### src/rtl/clint_timer_if.sv
// Request/response bus into the core-local interruptor.
// A request transfers on a clock edge where i_req_valid and o_req_ready are both high; the
// response transfers where o_resp_valid and i_resp_ready are both high. A valid, once raised,
// holds its payload stable until the matching transfer edge.
interface clint_timer_if #(
  parameter int DATA_WIDTH = 64,
  parameter int ADDR_WIDTH = 16
);
  logic                    i_req_valid;
  logic                    o_req_ready;
  logic                    i_req_write;
  logic [ADDR_WIDTH-1:0]   i_req_addr;
  logic [DATA_WIDTH-1:0]   i_req_wdata;
  logic [DATA_WIDTH/8-1:0] i_req_wstrb;
  logic                    o_resp_valid;
  logic                    i_resp_ready;
  logic [DATA_WIDTH-1:0]   o_resp_rdata;
  logic                    o_resp_err;

  modport master (
    output i_req_valid, i_req_write, i_req_addr, i_req_wdata, i_req_wstrb, i_resp_ready,
    input  o_req_ready, o_resp_valid, o_resp_rdata, o_resp_err
  );

  modport slave (
    input  i_req_valid, i_req_write, i_req_addr, i_req_wdata, i_req_wstrb, i_resp_ready,
    output o_req_ready, o_resp_valid, o_resp_rdata, o_resp_err
  );
endinterface

### src/rtl/clint_timer.sv
// Core-local interruptor: msip / mtimecmp / mtime registers with a prescaled mtime counter,
// driving the machine timer and software interrupt levels into the CSR file.
module clint_timer #(
  parameter int DATA_WIDTH = 64,
  parameter int ADDR_WIDTH = 16,
  parameter int PRESCALE   = 1
) (
  input  logic         clk,
  input  logic         arst,
  clint_timer_if.slave bus,
  output logic         o_timer_int_call,
  output logic         o_software_int_call,
  output logic         o_dbg_state
);
  localparam int PS_W = (PRESCALE > 1) ? $clog2(PRESCALE) : 1;
  localparam int SW   = DATA_WIDTH / 8;
  localparam logic [ADDR_WIDTH-1:0] MSIP_OFF  = ADDR_WIDTH'(16'h0000);
  localparam logic [ADDR_WIDTH-1:0] CMP_OFF   = ADDR_WIDTH'(16'h4000);
  localparam logic [ADDR_WIDTH-1:0] MTIME_OFF = ADDR_WIDTH'(16'hBFF8);

  typedef enum logic {S_IDLE = 1'b0, S_RESP = 1'b1} state_t;

  state_t                state;
  logic [PS_W-1:0]       ps_cnt;
  logic [DATA_WIDTH-1:0] mtime;
  logic [DATA_WIDTH-1:0] mtimecmp;
  logic                  msip;

  logic                  tick;
  logic                  accept;
  logic                  do_write;
  logic                  sel_msip;
  logic                  sel_cmp;
  logic                  sel_mtime;
  logic                  hit;
  logic [DATA_WIDTH-1:0] rd_mux;
  logic [2:0]            unused_addr_lo;

  function automatic logic [DATA_WIDTH-1:0] merge_bytes(
    input logic [DATA_WIDTH-1:0] old_v,
    input logic [DATA_WIDTH-1:0] new_v,
    input logic [SW-1:0]         strb
  );
    merge_bytes = old_v;
    for (int b = 0; b < SW; b++) begin
      if (strb[b]) merge_bytes[b*8 +: 8] = new_v[b*8 +: 8];
    end
  endfunction

  assign unused_addr_lo = bus.i_req_addr[2:0];
  assign tick      = (ps_cnt == PS_W'(PRESCALE - 1));
  assign accept    = bus.i_req_valid & bus.o_req_ready;
  assign do_write  = accept & bus.i_req_write;
  assign sel_msip  = (bus.i_req_addr[ADDR_WIDTH-1:3] == MSIP_OFF[ADDR_WIDTH-1:3]);
  assign sel_cmp   = (bus.i_req_addr[ADDR_WIDTH-1:3] == CMP_OFF[ADDR_WIDTH-1:3]);
  assign sel_mtime = (bus.i_req_addr[ADDR_WIDTH-1:3] == MTIME_OFF[ADDR_WIDTH-1:3]);
  assign hit       = sel_msip | sel_cmp | sel_mtime;

  // mtime is sampled before this cycle's increment, so reads see the pre-tick value.
  always_comb begin
    rd_mux = '0;
    if (sel_msip)       rd_mux[0] = msip;
    else if (sel_cmp)   rd_mux    = mtimecmp;
    else if (sel_mtime) rd_mux    = mtime;
  end

  always_ff @(posedge clk) begin
    if (arst) begin
      state            <= S_IDLE;
      ps_cnt           <= '0;
      mtime            <= '0;
      mtimecmp         <= '1;
      msip             <= 1'b0;
      o_timer_int_call <= 1'b0;
      bus.o_req_ready  <= 1'b1;
      bus.o_resp_valid <= 1'b0;
      bus.o_resp_rdata <= '0;
      bus.o_resp_err   <= 1'b0;
    end else begin
      ps_cnt           <= tick ? '0 : ps_cnt + PS_W'(1);
      o_timer_int_call <= (mtime >= mtimecmp);

      // A software write to mtime overrides the tick; the prescaler keeps counting.
      if (do_write && sel_mtime) mtime <= merge_bytes(mtime, bus.i_req_wdata, bus.i_req_wstrb);
      else if (tick)             mtime <= mtime + DATA_WIDTH'(1);

      if (do_write && sel_cmp) mtimecmp <= merge_bytes(mtimecmp, bus.i_req_wdata, bus.i_req_wstrb);
      if (do_write && sel_msip && bus.i_req_wstrb[0]) msip <= bus.i_req_wdata[0];

      case (state)
        S_IDLE: begin
          if (accept) begin
            state            <= S_RESP;
            bus.o_req_ready  <= 1'b0;
            bus.o_resp_valid <= 1'b1;
            bus.o_resp_rdata <= bus.i_req_write ? '0 : rd_mux;
            bus.o_resp_err   <= ~hit;
          end
        end
        S_RESP: begin
          if (bus.i_resp_ready) begin
            state            <= S_IDLE;
            bus.o_req_ready  <= 1'b1;
            bus.o_resp_valid <= 1'b0;
            bus.o_resp_rdata <= '0;
            bus.o_resp_err   <= 1'b0;
          end
        end
        default: state <= S_IDLE;
      endcase
    end
  end

  assign o_software_int_call = msip;
  assign o_dbg_state         = (state == S_RESP);
endmodule
### src/flat_wrapper.sv
// flat-port wrapper written by rule: the top's interface ports become plain ports
module clint_timer_flat 
#(
  parameter int DATA_WIDTH = 64,
  parameter int ADDR_WIDTH = 16,
  parameter int PRESCALE   = 1
)
  (clk, arst, o_timer_int_call, o_software_int_call, o_dbg_state, bus_i_req_valid, bus_i_req_write, bus_i_req_addr, bus_i_req_wdata, bus_i_req_wstrb, bus_i_resp_ready, bus_o_req_ready, bus_o_resp_valid, bus_o_resp_rdata, bus_o_resp_err);
  clint_timer_if #(.DATA_WIDTH(DATA_WIDTH), .ADDR_WIDTH(ADDR_WIDTH)) bus_i ();
  input  logic clk;
  input  logic arst;
  output logic o_timer_int_call;
  output logic o_software_int_call;
  output logic o_dbg_state;
  input wire logic [$bits(bus_i.i_req_valid)-1:0] bus_i_req_valid;
  input wire logic [$bits(bus_i.i_req_write)-1:0] bus_i_req_write;
  input wire logic [$bits(bus_i.i_req_addr)-1:0] bus_i_req_addr;
  input wire logic [$bits(bus_i.i_req_wdata)-1:0] bus_i_req_wdata;
  input wire logic [$bits(bus_i.i_req_wstrb)-1:0] bus_i_req_wstrb;
  input wire logic [$bits(bus_i.i_resp_ready)-1:0] bus_i_resp_ready;
  output wire logic [$bits(bus_i.o_req_ready)-1:0] bus_o_req_ready;
  output wire logic [$bits(bus_i.o_resp_valid)-1:0] bus_o_resp_valid;
  output wire logic [$bits(bus_i.o_resp_rdata)-1:0] bus_o_resp_rdata;
  output wire logic [$bits(bus_i.o_resp_err)-1:0] bus_o_resp_err;
  assign bus_i.i_req_valid = bus_i_req_valid;
  assign bus_i.i_req_write = bus_i_req_write;
  assign bus_i.i_req_addr = bus_i_req_addr;
  assign bus_i.i_req_wdata = bus_i_req_wdata;
  assign bus_i.i_req_wstrb = bus_i_req_wstrb;
  assign bus_i.i_resp_ready = bus_i_resp_ready;
  assign bus_o_req_ready = bus_i.o_req_ready;
  assign bus_o_resp_valid = bus_i.o_resp_valid;
  assign bus_o_resp_rdata = bus_i.o_resp_rdata;
  assign bus_o_resp_err = bus_i.o_resp_err;
  clint_timer #(.DATA_WIDTH(DATA_WIDTH), .ADDR_WIDTH(ADDR_WIDTH), .PRESCALE(PRESCALE)) u_core (.clk(clk), .arst(arst), .bus(bus_i), .o_timer_int_call(o_timer_int_call), .o_software_int_call(o_software_int_call), .o_dbg_state(o_dbg_state));
endmodule
### config.mk
export PLATFORM = ihp-sg13g2
export DESIGN_NAME = clint_timer_flat
export DESIGN_NICKNAME = d
export VERILOG_FILES = /design/src/rtl/clint_timer_if.sv /design/src/rtl/clint_timer.sv /design/src/flat_wrapper.sv
export SDC_FILE = /design/constraint.sdc
export NUM_CORES = 1
export LEC_CHECK = 0
export BUFFER_PORTS_ARGS = -buffer_cell sg13g2_buf_2
export CORE_MARGIN = 24
export CORE_UTILIZATION = 52
export DETAILED_ROUTE_END_ITERATION = 12
export PLACE_DENSITY_LB_ADDON = 0.05
export SLEW_MARGIN = 5
export SYNTH_ARGS = -nofsm -noshare
export SYNTH_HDL_FRONTEND = slang
export SYNTH_SLANG_ARGS = --single-unit
### constraint.sdc
create_clock -name clk -period 5 [get_ports clk]
set_clock_uncertainty 0.2 [all_clocks]
set_input_delay 0.25 -clock clk [delete_from_list [all_inputs] [get_ports clk]]
set_output_delay 0.25 -clock clk [all_outputs]
set_load 0.01 [all_outputs]
==> flow_summary.toml, run 1 <==
[timing]
relSlewSlack = 0.806
maxSlewViolCount = 0
setup_viol = 0
setup-tns-final_ns = 0
hold_viol_final = 0
drv_fanout = 1
max_slew.worst_pin.slew_ns = 0.486
rsz0062_at_grt = "no"
fin_crit_sh = 0.490
fmax_mhz = 408
holdWs_ns = 0.0718
period_needed_ns = 2.45

[power]
switching_share = 0.163
intPower_mw = 3.11
combPwrFrac = 0.045
clkPwrFrac = 0.392
power_density_mw_per_mm2 = 136
seqPwrFrac = 0.562
power_leakage_nw = 1020
ir_worst_vdd_mv = 2.76
p_switching_uw = 604

[min_path]
hold_end = "u_core.bus.o_resp_rdata[0]"
min-delay-start = "bus_i_req_addr[14]"
hold_depth = 6
worstHoldPathType = "in2reg"

[synth]
post_synth_instance_area_mm2 = 0.0220
yosysSeqAreaShare = 0.443
ys_types = 36
synth_seq_cells = 199
synth_area_per_cell_um2 = 14.4
syn_inst = 1532
yosysWarnings = 1

[drt]
via_per_inst = 6.01
vias = 11900
wl_um = 51600
drc = 0
dr_wl_metal4_um = 1640
drt_iter0_drc = 679
ant_nets = 0
first_pass_iters = 5
wl_per_cell_um = 26.0
wl_metal2_um = 26300
metal3_length_um = 23700

[cts]
cts-root-buf = "buf_8"
cts_max_level = 5
insertion_delay_ns = 0.37
numClockSinks = 199
cts_made_buffers = 49
clockBufferDepth = 3
cts_tree = "built"
cts_setup_buffers = 0
clkTransAtPathRegs_ns = 0.03

[finish]
diodes = 0
final_nets = 2071
area_growth_pct = 23.6
layout-drive-gt1-share = 0.112
fin_cells = 1983
final_core_util = 0.661
fillCellCount = 2132

[floorplan]
coreArea_mm2 = 0.0412
die_w_um = 254
ioPinCount = 163
dieArea_mm2 = 0.0644
initial_utilization = 0.535
rows = 53
tap_cells = 0
fp.dieH_um = 254

[setup_path]
worstSetupEndpointType = "flip-flop"
cp.arrival_ns = 2.48
cp-start-kind = "flip-flop"
worstPathMaxFanout = 8
r2r_slack_ns = 2.55
timing.rr.end = "u_core.o_timer_int_call"
reg2regPathDepth = 7
worstPathRequired_ns = 5.03
crit_type = "reg2reg"
timing.rr.start = "u_core.mtime[61]"

[global_routing]
grt_usage = 0.105
grt_max_degree = 17
grt_pass1_vias = 12000
overflow = 0
antenna_found_initial = 0
grt_pass1_wl_um = 80700

[placed_design]
io_buffers = 159
hpwl_um = 40800
place_congestion = 0.552
dpl.cell_count = 1844

[run]
cap_viol_max_count = 0

[outcome]
outcome = "finished with violations"
violations = "max-fanout violations"
registers in the layout, summed over array words and instances, names as in the netlist:
signal / flops
u_core.bus.o_resp_rdata: 64
u_core.mtime: 64
u_core.mtimecmp: 64
u_core.bus.o_req_ready: 1
u_core.bus.o_resp_err: 1
u_core.bus.o_resp_valid: 1
u_core.o_dbg_state: 1
u_core.o_software_int_call: 1
u_core.o_timer_int_call: 1
u_core.ps_cnt: 1
worst max-delay path: stages, from the launching register on:
cell and delay (ns):
dfrbpq_1 0.27, nor2b_1 0.06, nor4_1 0.24, and4_1 0.24, nand4_1 0.31, nor4_1 0.50
nand4_1 0.33, nand4_1 0.15
cell usage in the layout (no fill, tap or decap), drive strengths merged, types with 7 or more instances in the layout:
cell,synthesis,routed
a21o,7,7
a21oi,46,46
a221oi,38,38
a22oi,145,145
and2,28,28
and3,7,7
and4,10,10
buf,161,324
dfrbpq,199,199
dlygate4sd3,0,83
inv,116,123
mux2,16,16
nand2,142,142
nand2b,54,54
nand3,151,151
nand3b,8,8
nand4,31,31
nor2,136,136
nor2b,35,35
nor3,51,51
nor4,33,33
o21ai,79,79
tiehi,1,199
xnor2,14,14
xor2,13,13
cell families (layout without fill, tap and decap cells):
logic type,Yosys count,count (layout),share of synthesized area
AOI/OAI and AO/OA,315,315,0.152
DFF,199,199,0.443
muxes,16,16,0.0132
and+or+nand+nor,696,696,0.280
buffers and inverters,277,530,0.0931
other,2,200,0.000659
xor gates and xnor gates,27,27,0.0178
layout make-up:
cell class | instances | area, um2 | area share
clock buffers | 49 | 1500 | 0.0553
clock inverters | 7 | 38.1 | 0.00140
inverters | 116 | 631 | 0.0232
multi-input cells | 1054 | 10200 | 0.375
flip-flops and latches | 199 | 9750 | 0.358
tie cells | 200 | 1450 | 0.0533
repair buffers | 358 | 3640 | 0.134
per-stage QoR:
stage          instance area, um2  worst slack, ns  total power [mW]
5_1_grt                     27200             2.40              3.81
6_report                    27200             2.55              3.71
2_1_floorplan               23500             3.20              2.17
3_3_place_gp                24300             2.48              2.23
4_1_cts                     27200             2.58              3.72
3_5_place_dp                24300             2.44              2.23
synth_stat cells:
library cell / count / area (um2)
dfrbpq_1: 199 / 9750
nand3_1: 151 / 1370
a22oi_1: 145 / 1570
nand2_1: 140 / 1020
nor2_1: 135 / 980
inv_1: 116 / 631
buf_1: 111 / 806
o21ai_1: 79 / 717
nand2b_1: 54 / 490
a21oi_1: 46 / 417
nor3_1: 46 / 417
a221oi_1: 38 / 552
nor2b_1: 35 / 318
nand4_1: 31 / 337
and2_1: 28 / 254
nor4_1: 27 / 294
buf_2: 26 / 236
buf_4: 21 / 305
mux2_1: 16 / 290
xnor2_1: 14 / 203
xor2_1: 13 / 189
and4_1: 9 / 131
nand3b_1: 8 / 102
a21o_1: 7 / 88.9
and3_1: 7 / 88.9
nor4_2: 6 / 131
or2_1: 6 / 54.4
nor3_2: 5 / 81.6
buf_8: 3 / 70.8
or4_1: 3 / 43.5
nand2_2: 2 / 21.8
and4_2: 1 / 16.3
nor2_2: 1 / 10.9
or3_1: 1 / 12.7
tiehi: 1 / 7.26
tielo: 1 / 7.26
how the worst max path moves through the flow:
stage	slack [ns]	to	startpoint	depth (start not counted)
after global routing	2.40	u_core.o_timer_int_call	u_core.mtime[63]	7
final	2.55	u_core.o_timer_int_call	u_core.mtime[61]	7
after detailed placement	2.44	u_core.mtimecmp[43]	bus_i_req_addr[5]	11
after global placement	2.48	u_core.mtimecmp[40]	bus_i_req_addr[12]	11
after CTS	2.58	u_core.o_timer_int_call	u_core.mtime[63]	7
after floorplan	3.20	u_core.mtime[63]	u_core.mtime[22]	10
power by group through the flow:
| stage | registers (mW) | logic [mW] | clock network [mW] |
|---|---|---|---|
| after floorplan | 2.11 | 0.0660 | 0 |
| after global placement | 2.11 | 0.127 | 0 |
| after detailed placement | 2.11 | 0.128 | 0 |
| after CTS | 2.09 | 0.164 | 1.47 |
| after global routing | 2.09 | 0.186 | 1.54 |
| final | 2.09 | 0.168 | 1.46 |
repair_timing:
| action | CTS | global route |
|---|---|---|
| hold buffers | 83 | 0 |
| setup endpoints to repair | 0 | 0 |
| hold endpoints to repair | 140 | 0 |
| gates resized for setup | 0 | 0 |
routing by layer:
layer | vias to the layer above | GRT usage | part of all wire
Metal1 | 6185 | - | -
Metal5 | - | 0 | 0
Metal3 | 313 | 0.172 | 0.46
Metal4 | 0 | 0.000602 | 0.032
Metal2 | 5419 | 0.254 | 0.51
No activity file was read; power rests on OpenSTA's default activity.
==> run 2, diff against run 1 <==
--- a/config.mk
+++ b/config.mk
@@ -5,6 +5,7 @@
 export SDC_FILE = /design/constraint.sdc
 export NUM_CORES = 1
 export LEC_CHECK = 0
+export ABC_AREA = 1
 export BUFFER_PORTS_ARGS = -buffer_cell sg13g2_buf_2
 export CORE_MARGIN = 24
 export CORE_UTILIZATION = 52
==> constraint.sdc (replaced) <==
create_clock -name clk -period 2.1 [get_ports clk]
set_clock_uncertainty 0.2 [all_clocks]
set_input_delay 0.105 -clock clk [delete_from_list [all_inputs] [get_ports clk]]
set_output_delay 0.105 -clock clk [all_outputs]
set_load 0.01 [all_outputs]
==> flow_summary.toml, run 2 <==
[outcome]
outcome = "finished with violations"
violations = "max-fanout violations, negative setup slack"

[timing]
fmax_mhz = 335
drv_fanout = 1
hold_viol_final = 0
fin_crit_sh = 1.42
relSlewSlack = 0.818
max_slew.worst_pin.slew_ns = 0.457
setup_viol = 51
finalWorstSetupSlack_ns = -0.883
setup-tns-final_ns = -33.98
maxSlewViolCount = 0
period_needed_ns = 2.98
rsz0062_at_grt = "yes"
holdWs_ns = 0.0396

[setup_path]
crit_path_end = "u_core.mtime[63]"
cp-start-kind = "flip-flop"
worstSetupEndpointType = "flip-flop"
path_cells = "nand3_1 > nor3_2 > nand4_1 > nor3_2 > buf_1 > nand4_1 > nor3_2 > nand4_1 > buf_2 > nor3_2 > buf_2 > nand4_1 > nor3_2 > nand4_1 > nor3_2 > nand3_1 > nand2_1 > nand3_1 > nand2_1 > a21oi_2"
worstPathRequired_ns = 2.16
cp-startpoint = "u_core.mtime[0]"
critPathTopFamily = "simple AND/OR/NAND/NOR gates"
r2r_slack_ns = -0.88
cp_slowest_stage_delay_ns = 0.21
slowest_stage = "nor3_2"
worstPathMaxFanout = 5
crit_path_frequent_cell = "nor3_2"
path_buf_inv = 3
cp.arrival_ns = 3.04
cp.depth = 20
crit_type = "reg2reg"
reg2regPathDepth = 20
timing.rr.end = "u_core.mtime[63]"
timing.rr.start = "u_core.mtime[0]"

[placed_design]
hpwl_um = 42200
place_congestion = 0.514
io_buffers = 159

[finish]
layout-drive-gt1-share = 0.145
largestRegisters = "u_core.bus.o_resp_rdata (64), u_core.mtime (64), u_core.mtimecmp (64)"
seq_area_mm2 = 0.00975
final_core_util = 0.718
diodes = 0
area_growth_pct = 35.4
final_common_cell = "a21oi_1"
most-common-layout-cells = "a21oi_1 (225), buf_1 (202), dfrbpq_1 (199), tiehi (199), buf_2 (198)"
fillCellCount = 1962
final_nets = 2319
multiInputGateArea_mm2 = 0.00996

[min_path]
hold_depth = 6
worstHoldPathType = "in2reg"

[cts]
cts_max_level = 5
insertion_delay_ns = 0.38
numClockSinks = 199
clockBufferDepth = 3
cts_tree = "built"
cts-root-buf = "buf_8"
clkTransAtPathRegs_ns = 0.03
cts_made_buffers = 49

[synth]
post_synth_instance_area_mm2 = 0.0217
synth_top_cell_by_area = "dfrbpq_1"
ys.flop_type = "dfrbpq_1"
synth_seq_cells = 199
synth_area_per_cell_um2 = 14.0
synth_commonest_cells = "a21oi_1 (238), dfrbpq_1 (199), nand2_1 (194)"
syn_inst = 1554
synth.most_common_cell = "a21oi_1"
yosysSeqAreaShare = 0.450
yosysWarnings = 1
ys_types = 35
synthTopCellsByArea = "dfrbpq_1 (45%), a21oi_1 (10%), o21ai_1 (7.0%), nand2_1 (6.5%), a22oi_1 (4.9%)"
synth.top_cell.area_share = 0.450

[global_routing]
antenna_found_initial = 0
grt_max_degree = 17
grt_pass1_vias = 12700
overflow = 0
grt_usage = 0.112
grt_pass1_wl_um = 85300

[floorplan]
coreArea_mm2 = 0.0409
dieArea_mm2 = 0.0636
tap_cells = 0
die_w_um = 252
initial_utilization = 0.530
rows = 53
fp.dieH_um = 252
ioPinCount = 163

[drt]
via_per_inst = 5.73
drc = 0
vias = 12800
ant_nets = 0
wl_metal2_um = 28700
first_pass_iters = 5
drt_iter0_drc = 737
metal3_length_um = 23500
dr_wl_metal4_um = 2990
wl_per_cell_um = 24.8
wl_um = 55200

[power]
intPower_mw = 7.51
switching_share = 0.170
p_switching_mw = 1.53
totalPowerFinal_mw = 9.04
power_density_mw_per_mm2 = 308
seqPwrFrac = 0.553
power_leakage_nw = 907
combPwrFrac = 0.062
ir_worst_vdd_mv = 12.5
clkPwrFrac = 0.385

[run]
cap_viol_max_count = 0
==> run 2: what timing repair did <==
action,4_1_cts,5_1_grt
setup buffers,41,16
endpoints found under the hold margin,140,0
setup endpoints to repair,45,83
resized for setup,30,38
pin swaps,12,31
hold buffers,120,0
==> run 2: worst register-to-register path: cells and delay by family (launching register included) <==
family | cells | stage delay, ns
AND/OR/NAND/NOR | 16 | 2.10
flip-flops | 1 | 0.19
AO/OA/AOI/OAI | 1 | 0.05
buffers and inverters | 3 | 0.32
==> run 2: kinds of logic (layout without fill, tap and decap cells) <==
family,count (synthesis),count (layout),synth area share
and+or+nand+nor,471,471,0.184
other,2,200,0.000670
buffers and inverters,302,781,0.0982
DFF,199,199,0.450
xor gates and xnor gates,32,32,0.0214
AOI/OAI and AO/OA,548,548,0.246
==> run 2: worst min-delay path by stage <==
stage / start / endpoint / slack, ns
4_1_cts: bus_i_req_wstrb[0] / u_core.mtimecmp[3] / 0.03
3_3_place_gp: u_core.bus.o_resp_valid / u_core.bus.o_resp_valid / 0.09
6_report: bus_i_req_wstrb[0] / u_core.mtimecmp[3] / 0.04
5_1_grt: bus_i_req_addr[5] / u_core.bus.o_resp_err / 0.04
2_1_floorplan: bus_i_req_wdata[0] / u_core.o_software_int_call / 0.005
3_5_place_dp: u_core.bus.o_resp_rdata[59] / u_core.bus.o_resp_rdata[59] / 0.09
==> run 2: cell type report <==
cell class,count,area share
Timing Repair Buffer,539,0.192
Clock buffer,49,0.0512
Tie cell,200,0.0495
Multi-Input combinational cell,1051,0.339
Clock inverter,7,0.00130
Inverter,186,0.0346
Sequential cell,199,0.332
==> run 2: per-layer routing <==
metal / track usage / part of all wire
Metal2: 0.283 / 0.52
Metal3: 0.172 / 0.43
Metal4: 0.00322 / 0.054
Metal5: 0 / 0.000072
==> run 2: power by group through the flow <==
stage	registers [mW]	clock network [mW]	logic [mW]
finish	5.00	3.48	0.557
global route	5.00	3.67	0.614
CTS	5.00	3.52	0.542
detailed placement	5.05	0	0.412
global placement	5.05	0	0.409
floorplan	5.04	0	0.223
==> run 2: through the flow <==
| stage | setup slack (ns) | cell area [um2] | instances |
|---|---|---|---|
| finish | -0.883 | 29300 | 2231 |
| global route | -1.08 | 29300 | 2231 |
| CTS | -0.566 | 29100 | 2229 |
| detailed placement | -0.593 | 25300 | 2017 |
| global placement | -0.487 | 25300 | 2017 |
| floorplan | -0.917 | 23100 | 1752 |
==> run 3, diff against run 2 <==
--- a/config.mk
+++ b/config.mk
@@ -7,8 +7,10 @@
 export LEC_CHECK = 0
 export ABC_AREA = 1
 export BUFFER_PORTS_ARGS = -buffer_cell sg13g2_buf_2
+export CELL_PAD_IN_SITES_DETAIL_PLACEMENT = 1
+export CELL_PAD_IN_SITES_GLOBAL_PLACEMENT = 1
 export CORE_MARGIN = 24
-export CORE_UTILIZATION = 52
+export CORE_UTILIZATION = 41
 export DETAILED_ROUTE_END_ITERATION = 12
 export PLACE_DENSITY_LB_ADDON = 0.05
 export SLEW_MARGIN = 5
==> flow_summary.toml, run 3 (same netlist as run 2, synthesis figures left out) <==
[min_path]
hold_depth = 7
hold_end = "u_core.bus.o_resp_err"
min-delay-start = "bus_i_req_addr[9]"
worstHoldPathType = "in2reg"

[outcome]
violations = "max-fanout violations, negative setup slack"
outcome = "finished with violations"

[drt]
drc = 0
wl_per_cell_um = 28.8
drt_iter0_drc = 676
wl_um = 64600
ant_nets = 0
vias = 12900
via_per_inst = 5.75
first_pass_iters = 4

[finish]
layout-drive-gt1-share = 0.147
final_common_cell = "a21oi_1"
most-common-layout-cells = "a21oi_1 (225), buf_1 (212), tiehi (199)"
area_growth_pct = 36.0
diodes = 0
largestRegisters = "u_core.bus.o_resp_rdata (64), u_core.mtime (64), u_core.mtimecmp (64)"
fillCellCount = 3691
stdcell_area_mm2 = 0.0295
final_core_util = 0.565
final_nets = 2332

[global_routing]
antenna_found_initial = 0
grt_pass1_vias = 13900
grt_max_degree = 17
overflow = 0
grt_usage = 0.110
grt_pass1_wl_um = 99200

[floorplan]
fp.dieH_um = 278
rows = 60
ioPinCount = 163
die_w_um = 278
dieArea_mm2 = 0.0773
tap_cells = 0
initial_utilization = 0.416
coreArea_mm2 = 0.0521

[setup_path]
worstPathRequired_ns = 2.16
reg2regPathDepth = 23
cp.arrival_ns = 3.28
timing.rr.start = "u_core.mtime[2]"
cp_slowest_stage_delay_ns = 0.19
crit_type = "reg2reg"
path_cells = "nand3_1 > nor3_2 > nand4_1 > buf_2 > buf_1 > nor3_2 > nand4_1 > buf_2 > nor3_2 > nand4_1 > buf_2 > nor3_2 > nand3_1 > nor3_2 > nand2_2 > nor4_2 > nand2_2 > nor2_2 > buf_1 > nand3b_1 > nand3_1 > nand2b_2 > a21oi_2"
crit_path_frequent_cell = "nor3_2"
timing.rr.end = "u_core.mtime[52]"
r2r_slack_ns = -1.12
slowest_stage = "dfrbpq_2"
worstSetupEndpointType = "flip-flop"
cp-start-kind = "flip-flop"
worstPathMaxFanout = 6

[cts]
numClockSinks = 199
insertion_delay_ns = 0.38
clkTransAtPathRegs_ns = 0.03
cts-root-buf = "buf_8"
cts_made_buffers = 49
cts_max_level = 5
cts_tree = "built"
clockBufferDepth = 3

[placed_design]
dpl_cell_area_mm2 = 0.0254
place_congestion = 0.513
hpwl_um = 48100
dp_slack_ns = -0.725
io_buffers = 159

[timing]
relSlewSlack = 0.846
setup_viol = 48
maxSlewViolCount = 0
fin_crit_sh = 1.53
hold_viol_final = 0
drv_fanout = 1
finalWorstSetupSlack_ns = -1.12
max_slew.worst_pin.slew_ns = 0.386
rsz0062_at_grt = "yes"
fmax_mhz = 310
period_needed_ns = 3.22
holdWs_ns = 0.0688

[power]
totalPowerFinal_mw = 9.15
ir_worst_vdd_mv = 27.3
power_density_mw_per_mm2 = 310
power_leakage_nw = 1360

[run]
cap_viol_max_count = 0
run 3: cell count changes in the layout (fill, tap and decap cells not counted), moves of 2 or more:
cell     previous run  this run
nand2_1           185       187
buf_4               4        10
inv_4               0         2
buf_1             202       212
inv_1             191       189
nand2_2            13        11
run 3: final cells by class:
cell class / instances / area (um2) / area share
Timing Repair Buffer: 552 / 5740 / 0.195
Tie cell: 200 / 1450 / 0.0492
Inverter: 186 / 1040 / 0.0352
Clock buffer: 49 / 1500 / 0.0510
Multi-Input combinational cell: 1051 / 9960 / 0.338
Sequential cell: 199 / 9750 / 0.331
Clock inverter: 7 / 38.1 / 0.00129
run 3: worst max-delay path: cells and delay by family (launching register included):
family          cells  cell delay [ns]
compound gates      1             0.06
buf+inv             5             0.53
simple gates       17             2.13
flops               1             0.19
run 3: routing by layer:
| layer | up-vias | wire length [um] | track usage |
|---|---|---|---|
| Metal1 | 6593 | - | - |
| Metal2 | 5987 | 34600 | 0.277 |
| Metal3 | 327 | 27400 | 0.169 |
| Metal4 | 0 | 2560 | 0.00692 |
| Metal5 | - | 0 | 0 |
run 3: report_power, final:
| group | internal [mW] | switching (mW) | total, mW |
|---|---|---|---|
| Combinational | 0.237 | 0.326 | 0.564 |
| Clock | 2.28 | 1.30 | 3.58 |
| Sequential | 4.98 | 0.0218 | 5.00 |
run 3: stage by stage:
| stage | std cells | setup TNS (ns) |
|---|---|---|
| 3_3_place_gp | 2023 | -16.17 |
| 4_1_cts | 2282 | -24.99 |
| 2_1_floorplan | 1752 | -28.54 |
| 5_1_grt | 2244 | -46.45 |
| 6_report | 2244 | -36.96 |
| 3_5_place_dp | 2023 | -21.47 |
run 3: what timing repair did:
item	CTS	global route
hold endpoints to repair	152	0
hold buffers	119	0
pin swaps	9	24
setup buffers	88	22
setup endpoints to repair	45	88
resized for setup	37	36
gates cloned	0	0
run 3: how the worst max path moves through the flow:
stage                     cells past startpoint                to  slack, ns       startpoint
after floorplan                              18  u_core.mtime[59]      -0.92  u_core.mtime[1]
after global placement                       18  u_core.mtime[45]      -0.61  u_core.mtime[2]
after detailed placement                     18  u_core.mtime[45]      -0.73  u_core.mtime[1]
after CTS                                    36   u_core.mtime[3]      -0.65  u_core.mtime[1]
after global routing                         23  u_core.mtime[52]      -1.35  u_core.mtime[2]
final                                        23  u_core.mtime[52]      -1.12  u_core.mtime[2]
